<file path="config.mk">
export PLATFORM = ihp-sg13g2
export DESIGN_NAME = ebus_xact_flat
export DESIGN_NICKNAME = d
export VERILOG_FILES = /design/src/rtl/ebus_xact_pkg.sv /design/src/rtl/ebus_xact_if.sv /design/src/rtl/ebus_xact_drv_mux.sv /design/src/rtl/ebus_xact.sv /design/src/flat_wrapper.sv
export SDC_FILE = /design/constraint.sdc
export NUM_CORES = 1
export LEC_CHECK = 0
export BUFFER_PORTS_ARGS = -buffer_cell sg13g2_buf_4
export CAP_MARGIN = 20
export CORE_MARGIN = 18
export CORE_UTILIZATION = 46
export CTS_CLUSTER_DIAMETER = 50
export DETAILED_ROUTE_END_ITERATION = 8
export PLACE_DENSITY = 0.83
export SLEW_MARGIN = 5
export SYNTH_ARGS = -nofsm -noshare
export SYNTH_HDL_FRONTEND = slang
export SYNTH_HIERARCHICAL = 1
export SYNTH_SLANG_ARGS = --single-unit
</file>
<file path="constraint.sdc">
create_clock -name clk -period 1.8 [get_ports clk]
set_input_delay 0.09 -clock clk [delete_from_list [all_inputs] [get_ports clk]]
set_output_delay 0.09 -clock clk [all_outputs]
set_load 0.02 [all_outputs]
</file>
<file path="src/rtl/ebus_xact_pkg.sv">
// Shared EBUS types: function codes, driver slot record, sequencer states,
// response error bit positions and the write-function classifier.
package ebus_xact_pkg;

    typedef enum logic [2:0] {
        ebusCONO     = 3'b000,
        ebusCONI     = 3'b001,
        ebusDATAO    = 3'b010,
        ebusDATAI    = 3'b011,
        ebusPIserved = 3'b100,
        ebusPIaddrIn = 3'b101
    } tEBUSfunction;

    typedef struct packed {
        logic        driving;
        logic [35:0] data;
    } tEBUSdriver;

    typedef enum logic [1:0] {
        xactIDLE    = 2'd0,
        xactDEMAND  = 2'd1,
        xactXFER    = 2'd2,
        xactRELEASE = 2'd3
    } tEBUSxactState;

    localparam int ebusRspErrTimeout    = 0;
    localparam int ebusRspErrContention = 1;

    // Only CONO and DATAO push data from the EBOX; every other code
    // (including the unnamed 110/111) is a read.
    function automatic logic isEBUSwrite(tEBUSfunction func);
        return (func == ebusCONO) || (func == ebusDATAO);
    endfunction

endpackage

</file>
<file path="src/rtl/ebus_xact_if.sv">
// Request/response handshake plus the shared EBUS lines seen by the
// transaction sequencer. slave = sequencer side, master = EBOX/bus side.
interface ebus_xact_if
    import ebus_xact_pkg::*;
#(
    parameter int NDEV = 8
);
    logic                    reqValid;
    logic                    reqReady;
    logic [6:0]              reqCS;
    tEBUSfunction            reqFunc;
    logic [35:0]             reqData;
    logic                    rspValid;
    logic [35:0]             rspData;
    logic [1:0]              rspErr;
    tEBUSdriver [NDEV-1:0]   drv;
    logic                    devAck;
    logic                    devXfer;
    logic [35:0]             ebusData;
    logic                    ebusParity;
    logic [6:0]              ebusCS;
    logic [2:0]              ebusFunc;
    logic                    ebusDemand;

    modport slave (
        input  reqValid, reqCS, reqFunc, reqData, drv, devAck, devXfer,
        output reqReady, rspValid, rspData, rspErr,
               ebusData, ebusParity, ebusCS, ebusFunc, ebusDemand
    );

    modport master (
        output reqValid, reqCS, reqFunc, reqData, drv, devAck, devXfer,
        input  reqReady, rspValid, rspData, rspErr,
               ebusData, ebusParity, ebusCS, ebusFunc, ebusDemand
    );

endinterface

</file>
<file path="src/rtl/ebus_xact_drv_mux.sv">
// NDEV-slot OR-mux of device drivers onto the EBUS data lines, with a
// contention flag (more than one slot driving) and an any-driving flag.
module ebus_drv_mux
    import ebus_xact_pkg::*;
#(
    parameter int NDEV = 8
) (
    input  tEBUSdriver [NDEV-1:0] drv_i,
    output logic [35:0]           data_o,
    output logic                  contention_o,
    output logic                  anyDriving_o
);

    // A second driving slot after one has already been seen means popcount > 1.
    always_comb begin
        data_o       = '0;
        contention_o = 1'b0;
        anyDriving_o = 1'b0;
        for (int i = 0; i < NDEV; i++) begin
            if (drv_i[i].driving) begin
                data_o       = data_o | drv_i[i].data;
                contention_o = contention_o | anyDriving_o;
                anyDriving_o = 1'b1;
            end
        end
    end

endmodule

</file>
<file path="src/rtl/ebus_xact.sv">
// EBOX-side EBUS transaction sequencer: one request at a time through
// demand/ack/xfer/release with per-phase timeouts, device data capture
// and status return.
module ebus_xact
    import ebus_xact_pkg::*;
#(
    parameter int NDEV    = 8,
    parameter int TIMEOUT = 255
) (
    input logic        clk,
    input logic        resetN,
    ebus_xact_if.slave bus
);

    tEBUSxactState state_q, state_d;
    logic [15:0]   timer_q, timer_d;
    logic [35:0]   rspData_q, rspData_d;
    logic [1:0]    err_q, err_d;
    logic [6:0]    cs_q;
    tEBUSfunction  func_q;
    logic [35:0]   wdata_q;

    logic [35:0]   muxData;
    logic          muxContention;
    logic          muxAny;
    logic          accept;
    logic          expired;
    logic          onBus;
    logic          isWrite;
    logic          capture;
    logic          relTimeout;
    logic          rspValid;

    ebus_drv_mux #(.NDEV(NDEV)) u_mux (
        .drv_i        (bus.drv),
        .data_o       (muxData),
        .contention_o (muxContention),
        .anyDriving_o (muxAny)
    );

    assign accept  = (state_q == xactIDLE) && bus.reqValid;
    // Timer holds cycles since phase entry, so equality marks cycle TIMEOUT+1.
    assign expired = (timer_q == 16'(TIMEOUT));
    assign onBus   = (state_q == xactDEMAND) || (state_q == xactXFER);
    assign isWrite = isEBUSwrite(func_q);

    // Control state: asynchronous reset abandons any transaction in flight.
    always_ff @(posedge clk or negedge resetN) begin
        if (!resetN) begin
            state_q   <= xactIDLE;
            timer_q   <= '0;
            rspData_q <= '0;
            err_q     <= '0;
        end else begin
            state_q   <= state_d;
            timer_q   <= timer_d;
            rspData_q <= rspData_d;
            err_q     <= err_d;
        end
    end

    // Request fields are only meaningful while on the bus, so no reset needed.
    always_ff @(posedge clk) begin
        if (accept) begin
            cs_q    <= bus.reqCS;
            func_q  <= bus.reqFunc;
            wdata_q <= bus.reqData;
        end
    end

    // Next-state, timer and response bookkeeping; exit conditions beat timeouts.
    always_comb begin
        state_d    = state_q;
        timer_d    = timer_q + 16'd1;
        rspData_d  = rspData_q;
        err_d      = err_q;
        capture    = 1'b0;
        relTimeout = 1'b0;
        rspValid   = 1'b0;
        unique case (state_q)
            xactIDLE: begin
                timer_d = '0;
                if (accept) begin
                    state_d   = xactDEMAND;
                    rspData_d = '0;
                    err_d     = '0;
                end
            end
            xactDEMAND: begin
                if (bus.devAck) begin
                    timer_d = '0;
                    if (bus.devXfer) begin
                        capture = 1'b1;
                        state_d = xactRELEASE;
                    end else begin
                        state_d = xactXFER;
                    end
                end else if (expired) begin
                    err_d[ebusRspErrTimeout] = 1'b1;
                    timer_d = '0;
                    state_d = xactRELEASE;
                end
            end
            xactXFER: begin
                if (bus.devXfer) begin
                    capture = 1'b1;
                    timer_d = '0;
                    state_d = xactRELEASE;
                end else if (expired) begin
                    err_d[ebusRspErrTimeout] = 1'b1;
                    timer_d = '0;
                    state_d = xactRELEASE;
                end
            end
            xactRELEASE: begin
                if (!bus.devAck && !bus.devXfer) begin
                    rspValid = 1'b1;
                    state_d  = xactIDLE;
                end else if (expired) begin
                    relTimeout = 1'b1;
                    err_d[ebusRspErrTimeout] = 1'b1;
                    rspValid = 1'b1;
                    state_d  = xactIDLE;
                end
            end
            default: state_d = xactIDLE;
        endcase
        // Reads keep the OR of all drivers; nothing driving leaves rspData at 0.
        if (capture) begin
            if (!isWrite && muxAny) begin
                rspData_d = muxData;
            end
            if (muxContention) begin
                err_d[ebusRspErrContention] = 1'b1;
            end
        end
    end

    assign bus.reqReady   = (state_q == xactIDLE);
    assign bus.rspValid   = rspValid;
    assign bus.rspData    = rspData_q;
    // A release timeout is reported in the same cycle as its rspValid pulse.
    assign bus.rspErr     = err_q | {1'b0, relTimeout};
    assign bus.ebusDemand = onBus;
    assign bus.ebusCS     = onBus ? cs_q : 7'd0;
    assign bus.ebusFunc   = onBus ? 3'(func_q) : 3'd0;
    assign bus.ebusData   = muxData | ((onBus && isWrite) ? wdata_q : 36'd0);
    assign bus.ebusParity = ~^bus.ebusData;

endmodule

</file>
<file path="src/flat_wrapper.sv">
// flat-port wrapper written by rule: the top's interface ports become plain ports
module ebus_xact_flat import ebus_xact_pkg::*;
#(
    parameter int NDEV    = 8,
    parameter int TIMEOUT = 255
)
  (clk, resetN, bus_reqValid, bus_reqCS, bus_reqFunc, bus_reqData, bus_drv, bus_devAck, bus_devXfer, bus_reqReady, bus_rspValid, bus_rspData, bus_rspErr, bus_ebusData, bus_ebusParity, bus_ebusCS, bus_ebusFunc, bus_ebusDemand);
  ebus_xact_if #(.NDEV(NDEV)) bus_i ();
  input logic clk;
  input logic resetN;
  input wire logic [$bits(bus_i.reqValid)-1:0] bus_reqValid;
  input wire logic [$bits(bus_i.reqCS)-1:0] bus_reqCS;
  input wire logic [$bits(bus_i.reqFunc)-1:0] bus_reqFunc;
  input wire logic [$bits(bus_i.reqData)-1:0] bus_reqData;
  input wire logic [$bits(bus_i.drv)-1:0] bus_drv;
  input wire logic [$bits(bus_i.devAck)-1:0] bus_devAck;
  input wire logic [$bits(bus_i.devXfer)-1:0] bus_devXfer;
  output wire logic [$bits(bus_i.reqReady)-1:0] bus_reqReady;
  output wire logic [$bits(bus_i.rspValid)-1:0] bus_rspValid;
  output wire logic [$bits(bus_i.rspData)-1:0] bus_rspData;
  output wire logic [$bits(bus_i.rspErr)-1:0] bus_rspErr;
  output wire logic [$bits(bus_i.ebusData)-1:0] bus_ebusData;
  output wire logic [$bits(bus_i.ebusParity)-1:0] bus_ebusParity;
  output wire logic [$bits(bus_i.ebusCS)-1:0] bus_ebusCS;
  output wire logic [$bits(bus_i.ebusFunc)-1:0] bus_ebusFunc;
  output wire logic [$bits(bus_i.ebusDemand)-1:0] bus_ebusDemand;
  assign bus_i.reqValid = bus_reqValid;
  assign bus_i.reqCS = bus_reqCS;
  assign bus_i.reqFunc = bus_reqFunc;
  assign bus_i.reqData = bus_reqData;
  assign bus_i.drv = bus_drv;
  assign bus_i.devAck = bus_devAck;
  assign bus_i.devXfer = bus_devXfer;
  assign bus_reqReady = bus_i.reqReady;
  assign bus_rspValid = bus_i.rspValid;
  assign bus_rspData = bus_i.rspData;
  assign bus_rspErr = bus_i.rspErr;
  assign bus_ebusData = bus_i.ebusData;
  assign bus_ebusParity = bus_i.ebusParity;
  assign bus_ebusCS = bus_i.ebusCS;
  assign bus_ebusFunc = bus_i.ebusFunc;
  assign bus_ebusDemand = bus_i.ebusDemand;
  ebus_xact #(.NDEV(NDEV), .TIMEOUT(TIMEOUT)) u_core (.clk(clk), .resetN(resetN), .bus(bus_i));
endmodule
</file>
# After elaboration in Yosys (flattened, before gate mapping)
# Index checks and enable logic that the tools add are counted.
dict set report word_totals {
  regBits 102
  inputBits 347
  output_inout_bits 88
}
dict set report op_classes {
  n_reduce_logical 14
  bitwise 15
  eq_ne 10
  add_sub_neg 1
  mux 59
}
# cell count
set op_table {}
lappend op_table {{$mux W36} 13}
lappend op_table {{$or A36 B36 Y36} 8}
lappend op_table {{$mux W16} 3}
lappend op_table {{$pmux W16 S3} 1}
lappend op_table {{$reduce_xnor A36 Y1} 1}
lappend op_table {{$mux W1} 30}
lappend op_table {{$add A16 B1 Y16 const B} 1}
lappend op_table {{$eq A16 B8 Y1 const B} 1}
lappend op_table {{$mux W2} 7}
lappend op_table {{$pmux W2 S4} 1}
lappend op_table {{$mux W7} 1}
lappend op_table {{$ne A2 B2 Y1 const B} 3}
lappend op_table {{$or A1 B1 Y1} 6}
lappend op_table {{$eq A2 B2 Y1 const B} 2}
lappend op_table {{$logic_and A1 B1 Y1} 4}
lappend op_table {{$pmux W1 S4} 1}
lappend op_table {{$reduce_and A4 Y1} 1}
lappend op_table {{$eq A3 B2 Y1 const B} 1}
lappend op_table {{$logic_not A1 Y1} 3}
lappend op_table {{$logic_not A3 Y1} 1}
lappend op_table {{$mux W3} 1}
lappend op_table {{$ne A3 B1 Y1 const B} 1}
lappend op_table {{$eq A2 B1 Y1 const B} 1}
lappend op_table {{$logic_not A2 Y1} 1}
lappend op_table {{5 further kinds} 6}

# Depth between registers and ports, before layout
# Gate-level depths: netlist of run 1.
dict set report depth {
  ltp_word 17
  ltp_mapped 12
  mapped_depth_nobuf 9
}

# Hierarchy
# Netlist of run 1, hierarchy kept.
# mod instances cells_each seq_area_each_um2 area_per_inst_um2
set by_module_without_submodules {}
lappend by_module_without_submodules {ebus_xact 1 458 4996.9 8910.4}
lappend by_module_without_submodules {ebus_drv_mux 1 225 0.0 2512.9}

# Worst setup path before layout of run 1
# Ideal clock, no wire load.
dict set report synth_timing {
  path_type {reg2out}
  start {register u_core.state_q[1]}
  end {output port bus_ebusParity}
  setup_slack_ns 0.098
  path_stages_with_launch 13
  arrival_ns 1.612
  n_path_buf 3
  required_time_ns 1.710
  cell_sequence {dfrbpq_1 -> buf_8 -> xor2_1 -> nor2b_2 -> buf_8 -> buf_8 -> a21o_1 -> xor2_1 -> xor2_1 -> xnor2_1 -> xnor2_1 -> xnor2_1 -> xnor2_1}
}
dict set report synth_via {
  elab_chain_cells 6
}
# element line_no
set synth_lines {}
lappend synth_lines {{start, declared} ebus_xact.sv:15} ;# tEBUSxactState state_q, state_d;
lappend synth_lines {{start signal, assigned} ebus_xact.sv:50} ;# state_q <= xactIDLE;
lappend synth_lines {{start signal, assigned} ebus_xact.sv:55} ;# state_q <= state_d;
lappend synth_lines {{$eq A2 B1 Y1 / $eq A2 B2 Y1 (equally long branches)} ebus_xact.sv:44} ;# assign onBus = (state_q == xactDEMAND) || (state_q == xactXFER);
lappend synth_lines {{$logic_or A1 B1 Y1 *} ebus_xact.sv:44}
lappend synth_lines {{$logic_and A1 B1 Y1 *} ebus_xact.sv:147} ;# assign bus.ebusData = muxData | ((onBus && isWrite) ? wdata_q : 36'd0);
lappend synth_lines {{$mux W36 *} ebus_xact.sv:147}
lappend synth_lines {{$or A36 B36 Y36 *} ebus_xact.sv:147}
lappend synth_lines {{named net bus_ebusData[31]} flat_wrapper.sv:22} ;# output wire logic [$bits(bus_i.ebusData)-1:0] bus_ebusData;
lappend synth_lines {{$reduce_xnor A36 Y1 *} ebus_xact.sv:148} ;# assign bus.ebusParity = ~^bus.ebusData;
lappend synth_lines {{end, declared} flat_wrapper.sv:23} ;# output wire logic [$bits(bus_i.ebusParity)-1:0] bus_ebusParity;
# The timed path passes the listed nets; every way through them passes the cells marked *.

# Final worst setup path of run 1
dict set report layout_timing {
  start {register u_core.state_q[1]}
  end {output port bus_ebusParity}
}
dict set report layout_via {
  elab_chain_cells 6
}
# element line_no
set layout_lines {}
lappend layout_lines {{$eq A2 B1 Y1 / $eq A2 B2 Y1 (equally long branches)} ebus_xact.sv:44}
lappend layout_lines {{$logic_or A1 B1 Y1 *} ebus_xact.sv:44}
lappend layout_lines {{$logic_and A1 B1 Y1 *} ebus_xact.sv:147}
lappend layout_lines {{$mux W36 *} ebus_xact.sv:147}
lappend layout_lines {{$or A36 B36 Y36 *} ebus_xact.sv:147}
lappend layout_lines {{$reduce_xnor A36 Y1 *} ebus_xact.sv:148}
# Mark *: on every way between the ends. The rest lies on a longest branch, timed or not.

==> flow_metrics.tcl, run 1 <==
set metrics [dict create \
    nets 1725 \
    synth.avg_cell_area_sq_um 16.7 \
    place_hpwl_mm 41.2 \
    floorplan.initialDensity 0.470 \
    finalHoldViolCount 0 \
    rsz0062_at_grt "yes" \
    synth_area_leader_cell "dfrbpq_1" \
    synth_seq_cells 102 \
    violations "fanout limit, setup timing" \
    ir_worst_vdd_uv 7960 \
    antenna_found_initial 0 \
    ys_warn_count 5 \
    finalInstanceArea_sq_um 20900 \
    fin_skew_ps 3.09 \
    drive_above_1_share 0.372 \
    ioPinCount 435 \
    cts_max_level 4 \
    synth_cell_type_count 31 \
    fmax_mhz 467 \
    taps 0 \
    p_int_uw 7950 \
    clock_latency_ps 290 \
    insertedDiodeCount 0 \
    layout_setup_ws_ps -343 \
    drcViolationCount 0 \
    grt_max_degree 17 \
    grt_util_all_layers 0.173 \
    syn_inst 683 \
    row_count 41 \
    final_antenna_net_count 0 \
    drv_fanout 1 \
    drv_cap 0 \
    synth_area_leaders "dfrbpq_1 44%, a22oi_1 14%, mux2_1 7.3%" \
    syn2layout_area_growth_pct 83.3 \
    drv_slew 0 \
    first_pass_iters 4 \
    p_clk_frac 0.185 \
    seq_area_frac_synth 0.437 \
    yosysMostFrequentCell "a22oi_1" \
    worst_path_most_repeated_cell "xnor2_1" \
    finalCritPeriodShare 1.19 \
    clk_pin_slew_ps 30 \
    synth_area_sq_um 11400 \
    io_buffers 434 \
    worst_path_max_delay_cell "xnor2_1" \
    sequentialPowerShare 0.434 \
    crit_type "reg -> out" \
    outcome "complete, but fails checks" \
    synth_commonest_cells "148 x a22oi_1, 102 x dfrbpq_1, 83 x nand2_1, 46 x mux2_1, 44 x o21ai_1" \
    wl_mm 49.9 \
    setup_viol 1 \
    cp_num_buf_inv 3 \
    post-route-min-period_ps 2140 \
    worst_pin_slew_ps 315 \
    switching_share 0.279 \
    cts_root_buf "buf_8" \
    synth_top_area_share 0.437 \
    die_h_microns 194 \
    p_leak_uw 0.453 \
    drt_first_iter_violations 693 \
    vias 8605 \
    critPathCaptureType "output port" \
    core_area_sq_um 24300 \
    combPwrFrac 0.381 \
    p_sw_uw 3070 \
    gr-total-overflow 0 \
    worstPathArrival_ps 2050 \
    min_path_type "in -> reg" \
    cts_tree "done" \
    grt_pass1_wl_mm 70.3 \
    postPlaceCellArea_sq_um 19300 \
    required_ps 1710 \
    cts.sinks 102 \
    cts_buffers 17 \
    critPathMaxFanout 8 \
    grt_pass1_vias 8505 \
    crit_chain "xor2_1 -> nor2b_2 -> buf_8 -> buf_16 -> a21o_1 -> xor2_1 -> xor2_1 -> xnor2_1 -> xnor2_1 -> xnor2_1 -> xnor2_1 -> buf_4" \
    start_kind "flip-flop" \
    cp_top_family "XOR/XNOR gates" \
    viasPerCell 6.21 \
    maxSlewHeadroom 0.874 \
    dp_worst_setup_slack_ps -115 \
    fin_tns_setup_ps -343 \
    clockBufferDepth 2 \
    critPathMaxStageDelay_ps 190 \
    place.gp.congestion 0.629 \
    hold_ws_ps 67.3 \
    powerDensity_nw_per_um2 526 \
    dieArea_sq_um 37500 \
    post_drt_wl_per_cell_microns 36.0 \
    synthFlopType "dfrbpq_1" \
    die_w_microns 194 \
]
[power by group through the flow]
stage	Combinational [uW]	Sequential, uW	Clock, uW
floorplan	1850	4870	0
global placement	3900	4750	0
detailed placement	3990	4790	0
CTS	4120	4780	2060
global route	4460	4850	2140
finish	4190	4780	2040
[placed cells by master (no fill, tap or decap), types with 2 or more instances in the layout]
cell           synthesis  final
nor2_1                23     23
or2_1                  3      3
a22oi_1              148    148
nor3_1                 2      2
buf_4                 18    452
xnor2_1               20     20
inv_1                  5     15
o21ai_1               44     44
nand2_1               83     83
and2_1                13     13
buf_8                  8      9
nor2b_1                4      4
xor2_1                31     31
a21oi_1                4      4
a21o_2                 2      2
buf_1                 32    155
buf_16                 0     21
a21o_1                35     35
nand3_1                6      6
dfrbpq_1             102    101
tiehi                  1     46
and4_1                 3      2
nor4_1                 3      3
mux2_1                46     46
nand4_1               36     36
buf_2                  5     27
dlygate4sd3_1          0     47
[metal layers]
layer | global-route usage | vias up | wire (microns)
Metal3 | 0.261 | 513 | 21300
Metal2 | 0.440 | 4089 | 24800
Metal4 | 0.0124 | 12 | 3670
Metal1 | - | 3991 | -
Metal5 | 0 | - | 72
[sequential cells by signal (all words and copies together) (netlist names)]
register	count
u_core/bus.rspData	36
u_core/cs_q	7
u_core/err_q	2
u_core/func_q	3
u_core/state_q	2
u_core/timer_q	16
u_core/wdata_q	36
[final timing paths]
path | start | to | slack [ps] | cells past startpoint
max | u_core/state_q[1] | bus_ebusParity | -340 | 12
min | bus_reqValid | u_core/state_q[0] | 70 | 3
max in group asynchronous | resetN | u_core/timer_q[4] | 900 | 4
max reg2reg | u_core/timer_q[0] | u_core/timer_q[15] | 90 | 9
min reg2reg | u_core/bus.rspData[26] | u_core/bus.rspData[26] | 290 | 2
min in group asynchronous | resetN | u_core/bus.rspData[27] | 360 | 2
[logic make-up (layout without fill, tap and decap cells)]
logic type,Yosys count,count (layout),synth area share
flip-flops,102,102,0.437
buffers and inverters,68,726,0.0661
multiplexers,46,46,0.0731
AO/OA/AOI/OAI,234,234,0.221
XOR/XNOR,51,51,0.0648
other,1,46,0.000635
AND/OR/NAND/NOR,181,181,0.137
[worst reg2reg max path, stage delays in order (launching register included)]
cell and delay [ps]:
dfrbpq_1 240, and4_1 190, and2_1 140, and4_2 220, and4_1 200, and2_1 130
and2_1 140, nand3_1 110, xor2_1 130, nor2_1 80
[stage by stage]
| step | utilization | total power (uW) | std cells |
|---|---|---|---|
| after floorplan | - | 6710 | 728 |
| after global placement | 0.792 | 8650 | 1304 |
| after detailed placement | 0.793 | 8780 | 1305 |
| after CTS | 0.858 | 11000 | 1380 |
| after global routing | 0.861 | 11500 | 1386 |
| final | 0.861 | 11000 | 1386 |
[timing repair]
item | 4_1_cts | 5_1_grt
pin swaps | 3 | 18
setup buffers | 1 | 6
hold endpoints to repair | 48 | 0
hold buffers | 47 | 0
gates resized for setup | 3 | 6
setup endpoints to repair | 3 | 5
[cell type report]
class,instances,area [sq um]
inverters,5,27.2
fillers,832,3380
clock inverters,10,54.4
repair buffers,694,9110
flip-flops and latches,102,5000
tie cells,46,334
multi-input cells,512,5670
clock buffers,17,749
Note: power is estimated with default switching activity, not from simulation.
==> inputs of run 2 (changes only) <==
--- a/constraint.sdc
+++ b/constraint.sdc
@@ -3,2 +3,2 @@
 set_output_delay 0.09 -clock clk [all_outputs]
-set_load 0.02 [all_outputs]
+set_load 0.005 [all_outputs]
==> run 2 against run 1 <==
The run still ends with fanout limit, setup timing unresolved. Largest cell class unchanged. Combinational power down 7.2%. Clock skew up 1.4 ps. Register-to-register slack barely moved. Hold slack better by 13 ps. Final cell count shrank 0.14%. Total power fell by 2.4%. Critical path type unchanged. Flip-flop and latch count did not move.
==> flow_metrics.tcl, run 2 (same netlist as run 1, synthesis figures left out) <==
set metrics [dict create \
    outcome "complete, but fails checks" \
    violations "fanout limit, setup timing" \
    layout_setup_ws_ps -433 \
    final_util 0.861 \
    worst_pin_slew_ps 339 \
    viasPerCell 6.27 \
    grt_pass1_wl_mm 73.4 \
    insertedDiodeCount 0 \
    fillCellCount 786 \
    drv_fanout 1 \
    floorplan.initialDensity 0.470 \
    seqCellArea_sq_um 5000 \
    critPathCaptureType "output port" \
    final_antenna_net_count 0 \
    finalHoldViolCount 0 \
    place_hpwl_mm 41.5 \
    dr_wl_metal3_mm 21.8 \
    antenna_found_initial 0 \
    dieArea_sq_um 37500 \
    post-route-min-period_ps 2230 \
    cp_num_buf_inv 4 \
    vias 8684 \
    start_kind "flip-flop" \
    worst_path_max_delay_cell "xnor2_1" \
    busiest_layer "Metal2" \
    first_pass_iters 4 \
    place.gp.congestion 0.633 \
    final_common_cell "buf_4" \
    cts_buffers 17 \
    fin_tns_setup_ps -433 \
    critPathMaxStageDelay_ps 220 \
    grt_pass1_vias 8641 \
    nets 1723 \
    wl_mm 52.1 \
    die_h_microns 194 \
    metal3_usage 0.266 \
    maxSlewHeadroom 0.865 \
    worstPathArrival_ps 2140 \
    grtUsagemetal2 0.457 \
    ir_worst_vdd_uv 5800 \
    crit_chain "xor2_1 -> nor2b_2 -> buf_8 -> buf_1 -> buf_2 -> a21o_1 -> xor2_1 -> xor2_1 -> xnor2_1 -> xnor2_1 -> xnor2_1 -> buf_4" \
    gr-total-overflow 0 \
    drv_slew 0 \
    final_cell_mix "453 x buf_4, 153 x buf_1, 148 x a22oi_1, 99 x dfrbpq_1, 83 x nand2_1" \
    total_power_uw 10700 \
    drt_first_iter_violations 741 \
    drive_above_1_share 0.376 \
    post_drt_wl_per_cell_microns 37.6 \
    min_path_type "in -> reg" \
    cts.sinks 102 \
    cp_top_family "XOR/XNOR gates" \
    finalCritPeriodShare 1.24 \
    grt_util_all_layers 0.182 \
    die_w_microns 194 \
    core_area_sq_um 24300 \
    cts_max_level 4 \
    p_leak_uw 0.460 \
    drcViolationCount 0 \
    metal2_length_mm 25.4 \
    drv_cap 0 \
    taps 0 \
    clockBufferDepth 2 \
    grt_max_degree 17 \
    clock_latency_ps 300 \
    required_ps 1710 \
    setup_viol 1 \
    crit_type "reg -> out" \
    cts_root_buf "buf_8" \
    cts_tree "done" \
    row_count 41 \
    fin_skew_ps 4.47 \
    io_buffers 434 \
    clk_pin_slew_ps 30 \
    fmax_mhz 448 \
    powerDensity_nw_per_um2 513 \
    ioPinCount 435 \
    hold_ws_ps 80.4 \
    rsz0062_at_grt "yes" \
    multiInputGateArea_sq_um 5680 \
    syn2layout_area_growth_pct 83.2 \
    critPathMaxFanout 8 \
    metal4_wirelength_mm 4.86 \
    use_metal4 0.0275 \
]
==> run 2: timing repair <==
| item | 4_1_cts | 5_1_grt |
|---|---|---|
| resized for setup | 6 | 7 |
| pin swaps | 13 | 8 |
| hold buffers | 47 | 0 |
| setup endpoints to repair | 3 | 6 |
| hold endpoints to repair | 48 | 0 |
| setup buffers | 7 | 3 |
==> run 2: area by class of cell <==
cell class              count  area share
flip-flops and latches    102       0.239
repair buffers            692       0.434
inverters                   5     0.00130
clock buffers              17      0.0358
clock inverters            10     0.00260
tie cells                  46      0.0159
multi-input cells         512       0.271
==> run 2: metrics by stage <==
| step | cells | setup slack [ps] | instance area, sq um |
|---|---|---|---|
| 6_report | 1384 | -433 | 20900 |
| 5_1_grt | 1384 | -616 | 20900 |
| 4_1_cts | 1381 | -386 | 20900 |
| 3_5_place_dp | 1300 | -182 | 19200 |
| 3_3_place_gp | 1299 | -189 | 19200 |
| 2_1_floorplan | 728 | 247 | 11800 |
==> run 2: final timing paths <==
| check | startpoint | cells past startpoint | end | slack [ps] |
|---|---|---|---|---|
| worst max-delay path | u_core/state_q[0] | 12 | bus_ebusParity | -430 |
| worst min-delay path | bus_reqValid | 3 | u_core/state_q[0] | 80 |
| worst max register to register | u_core/timer_q[2] | 9 | u_core/timer_q[15] | 100 |
| worst min register to register | u_core/timer_q[0] | 1 | u_core/timer_q[0] | 290 |
| max in group asynchronous | resetN | 4 | u_core/bus.rspData[2] | 850 |
| min in group asynchronous | resetN | 2 | u_core/bus.rspData[27] | 350 |
==> run 2: routing by layer <==
layer   part of all wire  vias to the layer above
Metal5           0.00023                        -
Metal4             0.093                        6
Metal1                 -                     3982
Metal3              0.42                      588
Metal2              0.49                     4108
==> run 2: power breakdown <==
part / switching (uW) / internal [uW]
sequential: 381 / 4410
clock: 716 / 1350
combinational: 1710 / 2190
total: 2800 / 7950
==> run 2: worst reg2reg max path: cells and delay by family (launching register included) <==
family / cells / stage delay [ps]
XOR/XNOR: 1 / 140
flip-flops: 1 / 210
AND/OR/NAND/NOR: 8 / 1230
==> inputs of run 3 (changes only) <==
CORE_UTILIZATION = 35   (was 46)
PLACE_DENSITY = 0.66   (was 0.83)
==> run 3 against run 2 <==
The flow still finishes with violations (fanout limit, setup timing). Clock skew up 5.0 ps. Via count down 8.0%. Critical path type unchanged. Critical endpoint unchanged. First-iteration DRC count down 21%. Non-clock buffer count down 14. Setup slack better by 36 ps. Register-to-register slack better by 90 ps.
==> flow_metrics.tcl, run 3 (same netlist as run 1, synthesis figures left out) <==
set metrics [dict create \
    outcome "complete, but fails checks" \
    violations "fanout limit, setup timing" \
    layout_setup_ws_ps -397 \
    floorplan.initialDensity 0.357 \
    reg2reg_from "u_core/timer_q[1]" \
    die_h_microns 217 \
    place.gp.congestion 0.664 \
    post-route-min-period_ps 2200 \
    clock_latency_ps 310 \
    ir_worst_vdd_uv 15800 \
    grt_pass1_wl_mm 69.4 \
    holdPathEnd "u_core/state_q[0]" \
    hold_ws_ps 40.3 \
    cp_top_family "XOR/XNOR gates" \
    fin_tns_setup_ps -397 \
    fmax_mhz 455 \
    rsz0062_at_grt "yes" \
    drt_first_iter_violations 585 \
    worst_pin_slew_ps 295 \
    setup_viol 1 \
    critPathMaxStageDelay_ps 190 \
    crit_chain "xor2_1 -> nor2b_2 -> buf_8 -> buf_8 -> a21o_1 -> xor2_1 -> xor2_1 -> xnor2_1 -> xnor2_1 -> xnor2_1 -> xnor2_1 -> buf_4" \
    worst_path_max_delay_cell "dfrbpq_1" \
    hp-start "bus_reqValid" \
    total_power_uw 10600 \
    powerDensity_nw_per_um2 508 \
    drv_slew 0 \
    gr-total-overflow 0 \
    final_common_cell "buf_4" \
    cts.sinks 102 \
    post_drt_wl_per_cell_microns 35.5 \
    drv_fanout 1 \
    nets 1709 \
    wl_mm 48.6 \
    drv_cap 0 \
    place_hpwl_mm 42.2 \
    required_ps 1710 \
    finalCritPeriodShare 1.22 \
    clockBufferDepth 2 \
    fin_skew_ps 9.43 \
    cts_root_buf "buf_8" \
    r2r_slack_ps 190 \
    core_area_sq_um 32000 \
    taps 0 \
    dp_cells 1293 \
    critPathCaptureType "output port" \
    cts_tree "done" \
    worstPathArrival_ps 2110 \
    p_leak_uw 0.890 \
    ioPinCount 435 \
    critPathMaxFanout 8 \
    worst_path_most_repeated_cell "xnor2_1" \
    grt_pass1_vias 8254 \
    row_count 47 \
    cts_buffers 17 \
    final_util 0.654 \
    cts_max_level 4 \
    first_pass_iters 5 \
    finalHoldViolCount 0 \
    fillCellCount 1638 \
    min_path_type "in -> reg" \
    drcViolationCount 0 \
    clk_pin_slew_ps 30 \
    grt_max_degree 17 \
    start_kind "flip-flop" \
    ff2ff_path_depth 9 \
    io_buffers 434 \
    hold_depth 3 \
    syn2layout_area_growth_pct 83.0 \
    dieArea_sq_um 47000 \
    maxSlewHeadroom 0.882 \
    cp_num_buf_inv 3 \
    antenna_found_initial 0 \
    final_antenna_net_count 0 \
    vias 7987 \
    grt_util_all_layers 0.135 \
    viasPerCell 5.83 \
    final_cells 1370 \
    final_cell_mix "450 x buf_4, 148 x a22oi_1, 138 x buf_1, 100 x dfrbpq_1, 83 x nand2_1" \
    die_w_microns 217 \
    crit_type "reg -> out" \
    crit_cells 12 \
    drive_above_1_share 0.378 \
    r2r-end "u_core/timer_q[15]" \
    insertedDiodeCount 0 \
]
run 3: cell types whose count changed in the layout (fill, tap and decap cells not counted), sizes merged:
cell | before | now
buf | 662 | 648
run 3: worst min-delay path, stage by stage:
cell	delay, ps
buf_4	60
o21ai_1	90
o21ai_1	60
run 3: worst max-delay path by stage:
stage / from / end / slack, ps
floorplan: u_core/timer_q[1] / u_core/timer_q[15] / 250
global placement: bus_drv[184] / bus_ebusParity / -170
detailed placement: bus_drv[36] / bus_ebusParity / -340
CTS: u_core/state_q[0] / bus_ebusParity / -460
global route: u_core/state_q[1] / bus_ebusParity / -560
finish: u_core/state_q[1] / bus_ebusParity / -400
run 3: repair_timing:
item                                    4_1_cts  5_1_grt
pin swaps                                     4       11
hold buffers                                 47        0
endpoints found under the setup margin        3        3
setup buffers                                 1        2
resized for setup                             2        8
endpoints found under the hold margin        51        0
run 3: report_power, final:
group,switching [uW],internal (uW)
Clock,694,1350
Sequential,373,4410
Combinational,1580,2220
Total,2650,7980
run 3: routing by layer:
metal	global-route usage	wire length [microns]	part of all wire	up-vias
Metal1	-	-	-	3955
Metal2	0.333	24800	0.51	3735
Metal3	0.216	21500	0.44	283
Metal4	0.00307	2170	0.045	14
Metal5	0	120	0.0025	-
run 3: layout make-up:
class / count / area [sq um] / share of cell area
clock buffer: 17 / 749 / 0.0358
clock inverter: 10 / 54.4 / 0.00260
inverter: 5 / 27.2 / 0.00130
multi-input combinational: 512 / 5670 / 0.271
sequential: 102 / 5000 / 0.239
tie: 46 / 334 / 0.0160
timing repair buffer: 678 / 9080 / 0.434
run 3: per-stage QoR:
| stage | cell area [sq um] | setup WS (ps) |
|---|---|---|
| after global placement | 19200 | -168 |
| after CTS | 20800 | -459 |
| after global routing | 20900 | -556 |
| final | 20900 | -397 |
| after detailed placement | 19200 | -336 |
| after floorplan | 11800 | 247 |
